File: config.mk
export PLATFORM = asap7
export DESIGN_NAME = snn_neuron_scheduler
export DESIGN_NICKNAME = d
export VERILOG_FILES = /design/src/rtl/snn_pkg.sv /design/src/rtl/lif_update.sv /design/src/rtl/snn_neuron_scheduler.sv
export SDC_FILE = /design/constraint.sdc
export NUM_CORES = 1
export LEC_CHECK = 0
export BUFFER_PORTS_ARGS = -buffer_cell BUFx4_ASAP7_75t_R
export CAP_MARGIN = 20
export CORE_MARGIN = 1
export CORE_UTILIZATION = 55
export CORNER = WC
export DETAILED_ROUTE_END_ITERATION = 10
export GPL_TIMING_DRIVEN = 0
export PLACE_DENSITY_LB_ADDON = 0.25
export REMOVE_ABC_BUFFERS = 1
export SYNTH_ARGS = -nofsm -noshare
export SYNTH_HDL_FRONTEND = slang
export SYNTH_SLANG_ARGS = --single-unit
File: constraint.sdc
# times in ps, capacitances in fF
create_clock -name clk -period 1380 [get_ports clk]
set_input_delay 138 -clock clk [delete_from_list [all_inputs] [get_ports clk]]
set_output_delay 138 -clock clk [all_outputs]
set_load 2 [all_outputs]
File: src/rtl/snn_pkg.sv
// Shared definitions for the tinysnn neuron scheduler.
//   state_t        : scheduler FSM states (also exported on the debug port)
//   *_DEF          : default LIF constants (threshold, leak shift, refractory)
//   sat_add()      : unsigned add clamped to an arbitrary result width
package snn_pkg;

  typedef enum logic [1:0] {
    ST_IDLE   = 2'd0,
    ST_UPDATE = 2'd1,
    ST_EMIT   = 2'd2,
    ST_DONE   = 2'd3
  } state_t;

  localparam int THRESH_DEF     = 200;
  localparam int LEAK_SHIFT_DEF = 3;
  localparam int REFRAC_DEF     = 2;

  // Adds a and b and clamps the result to 2^w - 1. The 33-bit sum keeps the
  // carry so a wrap can never hide an overflow.
  function automatic logic [31:0] sat_add(input logic [31:0] a,
                                          input logic [31:0] b,
                                          input int          w);
    logic [32:0] sum;
    logic [31:0] lim;
    sum = {1'b0, a} + {1'b0, b};
    lim = 32'((64'd1 << w) - 64'd1);
    return (sum > {1'b0, lim}) ? lim : sum[31:0];
  endfunction

endpackage

File: src/rtl/lif_update.sv
// Combinational leaky-integrate-and-fire update for one neuron.
//   v, inn, refrac          : current membrane, input current, refractory count
//   v_next, refrac_next     : state to write back
//   spike                   : neuron fires this timestep
// While refractory the neuron is clamped at 0 and ignores its input.
module lif_update
  import snn_pkg::*;
#(
  parameter int W          = 8,
  parameter int THRESH     = THRESH_DEF,
  parameter int LEAK_SHIFT = LEAK_SHIFT_DEF,
  parameter int REFRAC     = REFRAC_DEF,
  parameter int RW         = 2
) (
  input  logic [W-1:0]  v,
  input  logic [W-1:0]  inn,
  input  logic [RW-1:0] refrac,
  output logic [W-1:0]  v_next,
  output logic [RW-1:0] refrac_next,
  output logic          spike
);

  localparam logic [W-1:0] THR = W'(THRESH);

  logic [W-1:0] leaked;
  logic [31:0]  sum32;
  logic [W-1:0] s;
  logic         unused_sat_hi;

  // v - (v >> LEAK_SHIFT) never underflows, so only the input add can overflow.
  assign leaked        = v - (v >> LEAK_SHIFT);
  assign sum32         = sat_add(32'(leaked), 32'(inn), W);
  assign s             = sum32[W-1:0];
  assign unused_sat_hi = ^sum32[31:W];

  always_comb begin
    v_next      = v;
    refrac_next = refrac;
    spike       = 1'b0;
    if (refrac != '0) begin
      refrac_next = refrac - RW'(1);
      v_next      = '0;
    end else if (s >= THR) begin
      spike       = 1'b1;
      v_next      = '0;
      refrac_next = RW'(REFRAC);
    end else begin
      v_next      = s;
    end
  end

endmodule

File: src/rtl/snn_neuron_scheduler.sv
// Time-multiplexed timestep scheduler for the tinysnn neuron array.
// On tick_i (in IDLE) the input currents are latched and every neuron is
// walked through one shared lif_update datapath, one neuron per cycle.
// Ports:
//   clk, rst_n        : clock, asynchronous active-low reset
//   tick_i            : start-of-timestep strobe (only honoured in IDLE)
//   inn_i             : packed input currents, neuron k at [k*W +: W]
//   busy_o            : high whenever not IDLE
//   done_o            : one-cycle pulse in DONE
//   spike_valid_o     : spike event pending, spike_id_o : its neuron index
//   spike_ready_i     : consumer accepts the pending spike event
//   spike_vec_o       : spikes of the last completed timestep
//   overrun_o         : sticky, tick_i seen while busy
//   dbg_state_o       : current FSM state
//
// Spike handshake: spike_valid_o rises the cycle after a firing UPDATE and
// stays high, with spike_id_o stable, until the rising edge on which
// spike_ready_i is also high; that edge is the transfer. Every output is a
// flop, so spike_ready_i has no combinational path to any output.
module snn_neuron_scheduler
  import snn_pkg::*;
#(
  parameter int NUM_NEURONS = 4,
  parameter int W           = 8,
  parameter int THRESH      = THRESH_DEF,
  parameter int LEAK_SHIFT  = LEAK_SHIFT_DEF,
  parameter int REFRAC      = REFRAC_DEF
) (
  input  logic                           clk,
  input  logic                           rst_n,
  input  logic                           tick_i,
  input  logic [NUM_NEURONS*W-1:0]       inn_i,
  output logic                           busy_o,
  output logic                           done_o,
  output logic                           spike_valid_o,
  input  logic                           spike_ready_i,
  output logic [$clog2(NUM_NEURONS)-1:0] spike_id_o,
  output logic [NUM_NEURONS-1:0]         spike_vec_o,
  output logic                           overrun_o,
  output state_t                         dbg_state_o
);

  localparam int IW = $clog2(NUM_NEURONS);
  localparam int RW = (REFRAC < 1) ? 1 : $clog2(REFRAC + 1);
  localparam logic [IW-1:0] LAST = IW'(NUM_NEURONS - 1);

  state_t                   state_q;
  logic [IW-1:0]            idx_q;
  logic [NUM_NEURONS*W-1:0] inn_q;
  logic [NUM_NEURONS-1:0]   scratch_q;
  logic [W-1:0]             v_q      [NUM_NEURONS];
  logic [RW-1:0]            refrac_q [NUM_NEURONS];

  // Shared datapath: state registers are muxed by idx.
  logic [W-1:0]  v_cur, inn_cur, v_nxt;
  logic [RW-1:0] refrac_cur, refrac_nxt;
  logic          spike;

  assign v_cur      = v_q[idx_q];
  assign refrac_cur = refrac_q[idx_q];
  assign inn_cur    = inn_q[idx_q*W +: W];

  lif_update #(
    .W          (W),
    .THRESH     (THRESH),
    .LEAK_SHIFT (LEAK_SHIFT),
    .REFRAC     (REFRAC),
    .RW         (RW)
  ) u_lif (
    .v           (v_cur),
    .inn         (inn_cur),
    .refrac      (refrac_cur),
    .v_next      (v_nxt),
    .refrac_next (refrac_nxt),
    .spike       (spike)
  );

  assign dbg_state_o = state_q;

  always_ff @(posedge clk or negedge rst_n) begin
    if (!rst_n) begin
      state_q       <= ST_IDLE;
      idx_q         <= '0;
      inn_q         <= '0;
      scratch_q     <= '0;
      busy_o        <= 1'b0;
      done_o        <= 1'b0;
      spike_valid_o <= 1'b0;
      spike_id_o    <= '0;
      spike_vec_o   <= '0;
      overrun_o     <= 1'b0;
      for (int k = 0; k < NUM_NEURONS; k++) begin
        v_q[k]      <= '0;
        refrac_q[k] <= '0;
      end
    end else begin
      // A tick in any busy state, DONE included, is dropped and flagged.
      if (tick_i && (state_q != ST_IDLE)) begin
        overrun_o <= 1'b1;
      end

      case (state_q)
        ST_IDLE: begin
          if (tick_i) begin
            inn_q     <= inn_i;
            scratch_q <= '0;
            idx_q     <= '0;
            busy_o    <= 1'b1;
            state_q   <= ST_UPDATE;
          end
        end

        ST_UPDATE: begin
          v_q[idx_q]      <= v_nxt;
          refrac_q[idx_q] <= refrac_nxt;
          if (spike) begin
            scratch_q[idx_q] <= 1'b1;
            spike_id_o       <= idx_q;
            spike_valid_o    <= 1'b1;
            state_q          <= ST_EMIT;
          end else if (idx_q == LAST) begin
            done_o  <= 1'b1;
            state_q <= ST_DONE;
          end else begin
            idx_q <= idx_q + IW'(1);
          end
        end

        ST_EMIT: begin
          if (spike_ready_i) begin
            spike_valid_o <= 1'b0;
            if (idx_q == LAST) begin
              done_o  <= 1'b1;
              state_q <= ST_DONE;
            end else begin
              idx_q   <= idx_q + IW'(1);
              state_q <= ST_UPDATE;
            end
          end
        end

        ST_DONE: begin
          done_o      <= 1'b0;
          busy_o      <= 1'b0;
          spike_vec_o <= scratch_q;
          state_q     <= ST_IDLE;
        end

        default: state_q <= ST_IDLE;
      endcase
    end
  end

endmodule

==> results by stage, run 1 <==
Flow run:
- The max-cap check violation count is 0.

Die:
- Once the floorplan was initialized, standard cells occupied 56.06% of the core.
- The chip width is 14.32 µm.
- 48 I/O pins were placed.
- The die outline height is 14.32 µm.
- The number of placement rows is 45.
- The floorplan step defined a die boundary enclosing 205.1 µm².
- The core region is 148.9 µm².

Yosys:
- For this run, the number of Yosys warnings is 1.
- Averaged over all synthesized cells, the footprint is 0.1435 µm².
- The cell area that synthesis handed to floorplanning was 83.50 µm².
- The netlist uses 40 different library cells.
- The flip-flop and latch count after synthesis is 90.
- Summing the sequential cell areas from Yosys gives 40.86% of the chip area.
- Counting every instance in the synthesized netlist gives 582.

Timing:
- The slew of the pin with the lowest slew margin is 288.9 ps.
- For the final database, setup skew stands at 9.148 ps.
- The count of endpoints failing hold in the final timing report is 0.
- Setup violations remaining at the end of the flow were counted as 0.
- Static timing analysis puts the maximum clock frequency at 0.7800 GHz.
- Counting I/O delays and the setup requirement, the final critical path takes 1282 ps.
- The number of pins with negative max-slew slack in the final report is 0.
- Setup repair after global routing left no endpoint under its margin.
- In this run the tightest slew margin relative to its limit is 9.716%.
- The final period utilization is 92.90%.

Setup path:
- The critical path data required time is 1452 ps.
- The startpoint identified for the worst register-to-register timing path is idx_q[0].
- The setup path with the least slack is of type register to register.
- Broken down by cell family, the worst path's largest delay share belongs to adder cells.
- On the worst path, the slowest cell contributes a delay of 142 ps.
- The largest individual stage delay along the critical path comes from the cell DFFASRHQNx1.
- The kind of end point of the critical path is a register.
- Along the worst path, the maximum fanout reaches 24.
- The source of the critical timing path is idx_q[0].
- The critical path arrival is 1354 ps.
- The worst setup path is launched from a register.
- Traced cell by cell, the critical path runs through BUFx6f > BUFx6f > BUFx6f > INVx3 > OA211x2 > NOR2x1 > INVx1 > FAx1 > INVx1 > FAx1 > INVx1 > FAx1 > FAx1 > MAJx2 > MAJx2 > OA211x2 > OR3x1 > AOI211x1 > BUFx6f > BUFx2 > AO21x1 > AO32x1.
- The critical path contains buffers and inverters numbering 9 combined.

Routing:
- The wire length on M2 is 554 µm.
- The number of DRC violations after detailed routing is 0.
- The detailed-routing iteration count for the pre-antenna-repair pass is 4.
- Wire segments on M4 add up to 141 µm in the final route.
- The total number of vias is 5682.
- The number of nets with antenna violations after routing is 0.
- The wire length on M3 is 764 µm.
- The mean number of vias per cell is 7.050.
- The wire length reported by the detailed router is 1503 µm.
- After detailed routing, the average wire length per cell comes to 1.865 µm.
- The first-iteration detailed-routing DRC count is 164.

Clock tree:
- The clock tree synthesis step divided the H-tree into 3 levels.
- The TritonCTS sink count is 90.
- The buffer cell driving the clock tree root is BUFx4.
- The number of clock buffers added by TritonCTS is 9.
- Counting along the longest clock path gives a buffer depth of 2.
- The clock edge transition at the registers on the reported setup and hold paths is 45 ps.
- TritonCTS built the clock tree.
- The clock insertion delay at the later pin of the skew report is 99 ps.

Layout:
- The layout-stage area growth over the synthesis result is 15.66%.
- The final core utilization is 64.85%.
- The number of filler cells placed in the layout is 766.
- The number of antenna diodes in the final layout is 0.
- The share of cells above drive strength 1 is 30.59%.
- The sequential cell area is 34.12 µm².
- The net count of the finished layout is 751.
- The multi-input combinational cells in the finished layout cover a total of 44.21 µm².

Min path:
- The class of the tightest hold or removal check is primary input to asynchronous set/reset pin.

Placed design:
- The congestion estimate from routability-driven global placement came to 0.5660.
- The placed wire-length estimate after detailed placement is 1077 µm.
- Input and output buffers added on the ports amount to 47.

Global route:
- The first global-routing pass estimated 2494 µm of wire.
- The overall global routing resource usage is 9.228%.
- The pin count of the biggest net entering global routing is 91.
- The number of global-route vias before repair was 5398.
- Global routing finished with a remaining overflow of 0.

Status:
- The run finished with clean final reports.
## flip-flops by register name, indices dropped and copies added, names as in the netlist
register,count
scratch_q,4
dbg_state_o,2
refrac_q,8
inn_q,32
busy_o,1
spike_valid_o,1
v_q,32
overrun_o,1
spike_vec_o,4
spike_id_o,2
done_o,1
idx_q,2
## cell families (layout without fill, tap and decap cells)
| kind of cell | Yosys count | in the layout | synth area share [%] |
|---|---|---|---|
| compound gates | 194 | 194 | 27.61 |
| xor+xnor | 14 | 14 | 2.706 |
| fa+ha+maj | 11 | 11 | 2.078 |
| buf+inv | 83 | 128 | 6.146 |
| flops | 90 | 90 | 40.86 |
| other cells | 1 | 90 | 0.05238 |
| simple gates | 189 | 189 | 20.55 |
## cell type report
cell class	count	area share [%]
repair buffers	66	8.122
well taps	90	2.717
clock inverters	4	0.4227
tie cells	90	4.076
flip-flops and latches	90	35.33
inverters	46	2.144
multi-input cells	408	45.77
clock buffers	12	1.419
## stage by stage
step	hold WS (ps)	setup slack [ps]	TNS, ps	area, µm²	cells
floorplan	84.50	-54.76	-774.8	84.33	634
global placement	87.54	-276.6	-9983	91.75	771
detailed placement	87.10	36.11	0	93.94	786
CTS	73.18	31.45	0	95.72	802
global route	40.83	52.71	0	96.58	806
finish	46.81	97.93	0	96.58	806
## placed cells by master (no fill, tap or decap), types with 3 or more instances in the layout
master       synthesis  final
NOR3x1               4      4
OA21x2              20     20
INVx3                2      3
NAND2x1             41     41
OR3x1                8      8
AOI211x1            10     10
OA211x2             30     30
AO22x1               4      4
OR2x2               10     10
MAJx2                7      7
AO211x2             16     16
NOR2x1              73     73
AND2x2              32     32
AND3x1              12     12
XOR2x2               6      6
DFFASRHQNx1         90     90
TIEHIx1              1     90
OA221x2              3      3
XNOR2x2              7      7
BUFx4                0     56
BUFx6f               4     16
OAI22x1              5      5
FAx1                 4      4
INVx1               44     44
AO21x1              91     91
OAI21x1              7      7
## repair_timing
action	4_1_cts	5_1_grt
setup buffers	0	2
gates resized for setup	0	0
setup endpoints to repair	0	21
hold endpoints to repair	0	0
hold buffers	0	0
## worst paths after layout
path / to / slack (ps) / depth (start not counted)
max: idx_q[1] / 98 / 22
min: overrun_o / 47 / 1
max reg2reg: idx_q[1] / 98 / 22
min reg2reg: scratch_q[1] / 86 / 1
max in group asynchronous: v_q[21] / 1220 / 2
min in group clk: overrun_o / 76 / 2
## cells in the mapped netlist, drive strengths merged
| master | number | area share (%) |
|---|---|---|
| AOI211 | 10 | 2.1 |
| AO21 | 91 | 9.5 |
| DFFASRHQN | 90 | 41 |
| AO31 | 1 | 0.28 |
| TIEHI | 1 | 0.052 |
| AND4 | 2 | 0.24 |
| OA21 | 20 | 2.4 |
| OR5 | 2 | 0.28 |
| AO211 | 16 | 4.5 |
| OA31 | 1 | 0.26 |
| OR2 | 10 | 1.0 |
| AO22 | 4 | 0.63 |
| AO221 | 2 | 0.35 |
| NAND3 | 2 | 0.38 |
| XOR2 | 6 | 1.2 |
| BUF | 37 | 3.7 |
| OAI22 | 5 | 0.87 |
| AND2 | 32 | 3.4 |
| XNOR2 | 8 | 1.6 |
| OA221 | 3 | 0.84 |
| AO32 | 1 | 0.14 |
| OR4 | 1 | 0.12 |
| OA22 | 1 | 0.17 |
| OAI21 | 7 | 0.98 |
| INV | 46 | 2.5 |
| FA | 4 | 0.98 |
| OR3 | 8 | 0.84 |
| OA211 | 30 | 4.2 |
| MAJ | 7 | 1.1 |
| AND5 | 1 | 0.14 |
| AND3 | 12 | 1.3 |
| NOR2 | 73 | 7.6 |
| NAND2 | 42 | 4.5 |
| AOI22 | 2 | 0.35 |
| NOR3 | 4 | 0.77 |
## per-layer routing
metal | GRT usage, % | share of wire [%]
M3 | 18.91 | 51
M4 | 2.046 | 9.4
M2 | 20.93 | 37
M6 | 0 | 0
M7 | 0 | 0
M5 | 3.169 | 2.9
## worst register-to-register path: stages, from the launching register on
cell and delay (ps):
DFFASRHQNx1 142, BUFx6f 55, BUFx6f 34, BUFx6f 35, INVx3 57, OA211x2 70
NOR2x1 30, INVx1 34, FAx1 75, INVx1 31, FAx1 38, INVx1 27
FAx1 93, FAx1 100, MAJx2 66, MAJx2 48, OA211x2 58, OR3x1 63
AOI211x1 46, BUFx6f 45, BUFx2 43, AO21x1 30, AO32x1 36
Power of run 1 is not shown: default switching activity piles up to over one toggle a cycle in this logic, so the estimate is an artifact.
==> run 2: changes to the inputs <==
SYNTH_HIERARCHICAL = 1   (was unset)
SYNTH_MINIMUM_KEEP_SIZE = 0   (was unset)
==> results by stage, run 2 <==
Clock tree:
- The root buffer cell chosen for the clock tree is BUFx4.
- The CTS buffer count is 9 (unchanged).
- The clock insertion delay at the later pin of the skew report is 95 ps (-4 ps).
- The H-tree depth is 3 (unchanged).
- The TritonCTS sink count is 90 (unchanged).
- The clock edge transition at the registers on the reported setup and hold paths is 39 ps (-7 ps).
- The number of buffers on the longest clock path came to 2 (unchanged).
- The TritonCTS clock tree is built.

Setup path:
- The critical path start-end classification is register to register.
- The reg-to-reg setup timing slack is 56 ps (-41 ps).
- The logic depth of the worst register-to-register path is 23 (+4.5%).
- The critical path data required time was 1441 ps (-11 ps).
- The kind of end point of the critical path is a register.
- STA classifies the critical path startpoint as a register.
- In this run the critical register-to-register path is captured at scratch_q[1].
- The highest net fanout along the worst path is 23 (-4.2%).
- The critical path arrival is 1384 ps (+30 ps).
- The worst register-to-register path begins at idx_q[1].

Layout:
- The number of filler cells placed in the layout is 729 (-4.8%).
- The area growth from synthesis to layout is 13.74%.
- The number of nets in the layout came to 750 (-0.13%).
- The share of cells above drive strength 1 is 29.17% (-1.4 points).
- The library cells used most frequently in the layout, excluding fill and tap cells, are AO21x1, DFFASRHQNx1, TIEHIx1.
- The antenna diode instance count is 0 (unchanged).
- The largest registers in the layout are inn_q (32), v_q (32), refrac_q (8).
- The library cell used most frequently in the layout, excluding fill and tap cells, is AO21x1.
- The post-layout instance count excluding filler cells is 801 (-0.62%).

Die:
- The chip width came to 14.13 µm (-1.3%).
- The number of placement rows was 44 (-2.2%).
- The count of pins on the block boundary was 48 (unchanged).
- The die outline height is 14.13 µm (-1.3%).
- The effective utilization at floorplan is 56.32% (+0.26 points).
- The area of the die came to 199.7 µm² (-2.6%).
- The area of the placeable core is 143.7 µm² (-3.5%).

Routing:
- The total number of vias is 5560 (-2.1%).
- The routed length per instance is 1.789 µm (-4.1%).
- The wire length on M2 is 525 µm (-5.2%).
- The first-iteration detailed-routing DRC count is 94 (-43%).
- The mean number of vias per cell came to 6.941 (-1.5%).
- The wire length on M4 is 134 µm (-5.0%).
- The number of nets with antenna violations after routing is 0 (unchanged).
- The wire length reported by the detailed router is 1433 µm (-4.7%).
- The number of DRC violations after detailed routing is 0 (unchanged).
- The wire length on M3 was 730 µm (-4.5%).
- The detailed-routing iteration count for the pre-antenna-repair pass is 4 (unchanged).

Yosys:
- The flip-flop and latch count after synthesis was 90 (unchanged).
- The number of library cell types mapped by synthesis was 41 (+2.5%).
- The combined area of all synthesized cells is 80.93 µm² (-3.1%).
- The fraction of synthesized cell area taken by the top area cell type is 42.15% (+1.3 points).
- The most used flip-flop cell after synthesis is DFFASRHQNx1.
- By instance count, the leading cell after synthesis is AO21x1.
- Sorting the synthesized cells by area gives the leading types as DFFASRHQNx1, AO21x1, NOR2x1.
- The number of warnings reported in the yosys synthesis log is 33 (+32).
- The dominant cell type by area after synthesis is DFFASRHQNx1.
- The average cell area after synthesis is 0.1376 µm² (-4.1%).
- The share of synthesized flip-flops with an asynchronous set or reset came to 100.0% (unchanged).
- Sorting the synthesized cells by how often they occur yields AO21x1, DFFASRHQNx1, NOR2x1.
- The number of instances in the synthesized netlist is 588 (+1.0%).
- The part of the Yosys area used for sequential elements came to 42.15% (+1.3 points).

Min path:
- The min-delay analysis places its worst path in the category primary input to asynchronous set/reset pin.

Status:
- The run finished with clean final reports.

Timing:
- The final setup violation count is 0 (unchanged).
- The final-layout setup total negative slack is 0 ps (unchanged).
- The slew of the pin with the lowest slew margin is 295.0 ps (+6.071 ps).
- The maximum operating frequency is 0.7556 GHz (-3.1%).
- Setup repair after global routing left no endpoint under its margin.
- The final period utilization is 95.91% (+3.0 points).
- The largest clock skew in the final design is 6.928 ps (-2.220 ps).
- The final critical delay including setup and external delays came to 1324 ps (+41.47 ps).
- The count of endpoints failing hold in the final timing report is 0 (unchanged).
- The worst max-slew margin expressed relative to the limit is 7.819% (-1.9 points).
- The number of pins with negative max-slew slack in the final report came to 0 (unchanged).

Placed design:
- The final weighted congestion in routability-driven placement is 0.5656 (about the same).
- The number of input and output port buffers inserted is 47 (unchanged).
- The placed wire-length estimate after detailed placement is 1016 µm (-5.7%).
- The number of placed instances with taps included is 782 (-0.51%).

Global route:
- The overall global routing resource usage is 9.271% (+0.043 points).
- The global-route wire length before repair is 2403 µm (-3.6%).
- The number of global-route vias before repair is 5232 (-3.1%).
- The pin count of the biggest net entering global routing is 91 (unchanged).
- The global-route congestion overflow total was 0 (unchanged).

Flow run:
- The max-cap check violation count came to 0 (unchanged).
[run 2: how the worst max path moves through the flow]
| stage | end | slack, ps | start | depth (start not counted) |
|---|---|---|---|---|
| detailed placement | idx_q[0] | -95 | idx_q[1] | 24 |
| floorplan | idx_q[0] | -150 | idx_q[0] | 24 |
| global route | scratch_q[1] | 2 | idx_q[1] | 23 |
| global placement | scratch_q[1] | -359 | idx_q[0] | 22 |
| CTS | scratch_q[1] | 37 | idx_q[1] | 23 |
| finish | scratch_q[1] | 56 | idx_q[1] | 23 |
[run 2: repair_timing]
item                       in CTS  in global routing
pin swaps                       0                  1
hold buffers                    0                  0
cloned                          0                  0
gates resized for setup         1                  0
setup endpoints to repair      43                  8
setup buffers                   1                  2
[run 2: layout make-up]
type                            instances  area (µm²)  area share [%]
Inverter                               58       2.668           2.898
Clock inverter                          1     0.08748         0.09503
Tap cell                               88       2.566           2.787
Multi-Input combinational cell        400       40.14           43.60
Sequential cell                        90       34.12           37.06
Tie cell                               90       3.937           4.276
Timing Repair Buffer                   61       6.969           7.570
Clock buffer                           13       1.575           1.710
[run 2: metal layers]
layer  vias up  global-route usage, %  part of all wire, %
M1        2104                      -                    -
M2        3099                  21.23                   37
M4          40                  2.044                  9.4
M5           0                  3.400                  3.0
M3         317                  18.72                   51
M6           0                      0                    0
M7           -                      0                    0
[run 2: worst max-delay path: stages, from the launching register on]
cell         delay [ps]
DFFASRHQNx1         100
BUFx6f               41
INVx2                51
OA211x2              84
AO21x1               73
AND2x2               56
FAx1                 90
INVx1                33
FAx1                 35
INVx1                26
FAx1                 48
FAx1                 70
INVx1                40
OR4x1                62
AND2x2               32
AO33x2               66
AO21x1               50
XNOR2x2              52
OAI21x1              26
AND3x1               57
INVx1                28
OR3x1                79
OR3x1                57
AOI21x1              20
[run 2: cell families after synthesis]
logic type	after synthesis	share of synthesized area, %
flops	90	42.15
simple gates	173	18.99
fa+ha+maj	7	1.495
compound gates	207	26.52
buf+inv	97	8.197
xor+xnor	13	2.594
other cells	1	0.05404
[run 2: metrics by stage]
stage | utilization [%] | instance area, µm² | setup slack, ps | hold slack (ps)
global placement | 61.38 | 88.21 | -359.3 | 82.75
floorplan | - | 80.85 | -149.9 | 80.37
CTS | 63.51 | 91.27 | 36.91 | 76.10
detailed placement | 62.30 | 89.52 | -95.34 | 83.80
finish | 64.06 | 92.06 | 56.47 | 47.10
global route | 64.06 | 92.06 | 2.077 | 39.23
Power of run 2 is left out for the same reason.
==> run 3: changes to the inputs <==
CORE_UTILIZATION = 45   (was 55)
==> results by stage, run 3 (synthesized netlist as in run 2, its figures left out) <==
Timing:
- Setup repair after global routing left no endpoint under its margin.
- The slew of the pin with the lowest slew margin is 296.7 ps (+1.699 ps).
- The number of pins with negative max-slew slack in the final report is 0 (unchanged).
- The final period utilization is 95.97% (about the same).
- The final setup violation count is 0 (unchanged).
- The largest clock skew in the final design was 8.329 ps (+1.401 ps).
- The maximum operating frequency is 0.7550 GHz (about the same).
- The count of endpoints failing hold in the final timing report is 0 (unchanged).
- The final critical delay including setup and external delays was 1324 ps (+0.9187 ps).
- The worst max-slew margin expressed relative to the limit is 7.288% (-0.53 points).

Routing:
- The number of DRC violations after detailed routing is 0 (unchanged).
- The number of nets with antenna violations after routing is 0 (unchanged).
- The total number of vias was 5424 (-2.4%).
- The mean number of vias per cell was 6.688 (-3.6%).
- The routed length per instance is 1.804 µm (+0.83%).
- The wire length reported by the detailed router is 1463 µm (+2.1%).
- The detailed-routing iteration count for the pre-antenna-repair pass is 4 (unchanged).
- The first-iteration detailed-routing DRC count is 106 (+13%).

Layout:
- The number of nets in the layout is 748 (-0.27%).
- The largest registers in the layout are inn_q (32), v_q (32), refrac_q (8).
- The layout-stage area growth over the synthesis result is 14.41%.
- Leaving out fill and tap cells, the most frequent cell in the layout is AO21x1.
- The final core utilization was 52.47% (-12 points).
- The antenna diode instance count is 0 (unchanged).
- The total non-filler cell area in the finished layout is 92.60 µm² (+0.59%).
- The share of cells above drive strength 1 is 29.17% (unchanged).
- In the layout the commonest cells are AO21x1, DFFASRHQNx1, TIEHIx1.

Global route:
- The global-route wire length before repair is 2431 µm (+1.2%).
- The overall global routing resource usage is 7.654% (-1.6 points).
- The global-route congestion overflow total came to 0 (unchanged).
- The number of global-route vias before repair is 5141 (-1.7%).
- The global-route track usage on M3 is 15.61% (-3.1 points).
- The M2 usage came to 17.78% (-3.4 points).
- The pin count of the biggest net entering global routing is 91 (unchanged).
- After global routing, the most crowded layer is M2.
- The M4 routing resource usage after global routing is 1.549% (-0.49 points).

Min path:
- The class of the tightest hold or removal check is primary input to asynchronous set/reset pin.

Clock tree:
- The TritonCTS sink count is 90 (unchanged).
- The clock insertion delay at the later pin of the skew report is 97 ps (+2 ps).
- The number of hold buffers added after CTS was 0 (unchanged).
- TritonCTS built the clock tree.
- The H-tree depth is 3 (unchanged).
- The CTS buffer count came to 9 (unchanged).
- The buffer cell driving the clock tree root is BUFx4.
- The clock edge transition at the registers on the reported setup and hold paths came to 41 ps (+2 ps).
- The number of buffers on the longest clock path is 2 (unchanged).

Setup path:
- The critical path arrival is 1387 ps (+3 ps).
- The kind of end point of the critical path is a register.
- The startpoint type of the worst setup path is a register.
- The highest net fanout along the worst path came to 16 (-30%).
- The reg-to-reg setup timing slack is 56 ps (about the same).
- The critical path data required time is 1443 ps (+2 ps).
- The critical path in this run is classified as register to register.

Die:
- The effective utilization at floorplan came to 45.86% (-10 points).
- The number of placement rows is 49 (+11%).
- The die outline height is 15.41 µm (+9.1%).
- The area of the placeable core was 176.5 µm² (+23%).
- The chip width is 15.41 µm (+9.1%).
- The area of the die is 237.5 µm² (+19%).
- The count of pins on the block boundary was 48 (unchanged).

Placed design:
- The final weighted congestion in routability-driven placement came to 0.5543 (-2.0%).
- The placed wire-length estimate after detailed placement is 1045 µm (+2.8%).
- The post-detailed-placement cell area is 89.81 µm² (+0.33%).
- The number of input and output port buffers inserted is 47 (unchanged).

Status:
- The flow ran to the end, and the final reports show no timing, DRC or antenna violations.

Flow run:
- The max-cap check violation count was 0 (unchanged).
-- run 3: through the flow --
step | std cells | TNS (ps) | worst slack, ps | hold WS [ps]
after floorplan | 638 | -4040 | -149.9 | 80.37
after global placement | 783 | -14043 | -367.1 | 82.79
after CTS | 809 | 0 | 51.18 | 73.05
after detailed placement | 792 | -640.8 | -74.39 | 85.82
after global routing | 811 | 0 | 5.805 | 43.52
final | 811 | 0 | 55.55 | 49.15
-- run 3: per-layer routing --
| layer | part of all wire (%) | wire length (µm) |
|---|---|---|
| M7 | 0 | 0 |
| M2 | 39 | 576 |
| M5 | 2.7 | 39 |
| M6 | 0 | 0 |
| M4 | 7.4 | 108 |
| M3 | 51 | 739 |
-- run 3: area by class of cell --
| class | instances | area [µm²] |
|---|---|---|
| fillers | 936 | 83.86 |
| clock inverters | 3 | 0.3062 |
| flip-flops and latches | 90 | 34.12 |
| clock buffers | 13 | 1.735 |
| inverters | 58 | 2.683 |
| repair buffers | 59 | 6.823 |
| multi-input cells | 400 | 40.14 |
| well taps | 98 | 2.858 |
| tie cells | 90 | 3.937 |
-- run 3: final timing paths --
path                             endpoint     start  cells past startpoint
setup reg to reg             scratch_q[2]  idx_q[0]                     23
max in group asynchronous       inn_q[27]     rst_n                      2
hold / removal             dbg_state_o[0]     rst_n                      1
min in group clk                 inn_q[9]  inn_i[9]                      2
setup / recovery             scratch_q[2]  idx_q[0]                     23
hold reg to reg                    busy_o    busy_o                      1
-- run 3: worst max-delay path, cell delays in order (launching register included) --
cell,delay [ps]
DFFASRHQNx1,143
BUFx6f,56
INVx3,48
OAI21x1,26
AO21x1,74
AND2x2,56
FAx1,109
INVx1,32
FAx1,33
INVx1,25
FAx1,50
FAx1,67
INVx1,38
OR4x1,62
AND2x2,32
AO33x2,65
AO21x1,49
XNOR2x2,52
OAI21x1,26
AND3x1,56
INVx1,29
OR3x1,79
OR3x1,58
AOI21x1,19
-- run 3: repair_timing --
| action | CTS | global route |
|---|---|---|
| setup buffers | 1 | 0 |
| gates resized for setup | 2 | 0 |
| endpoints found under the hold margin | 0 | 0 |
| endpoints found under the setup margin | 26 | 0 |
Power of run 3 is left out for the same reason.
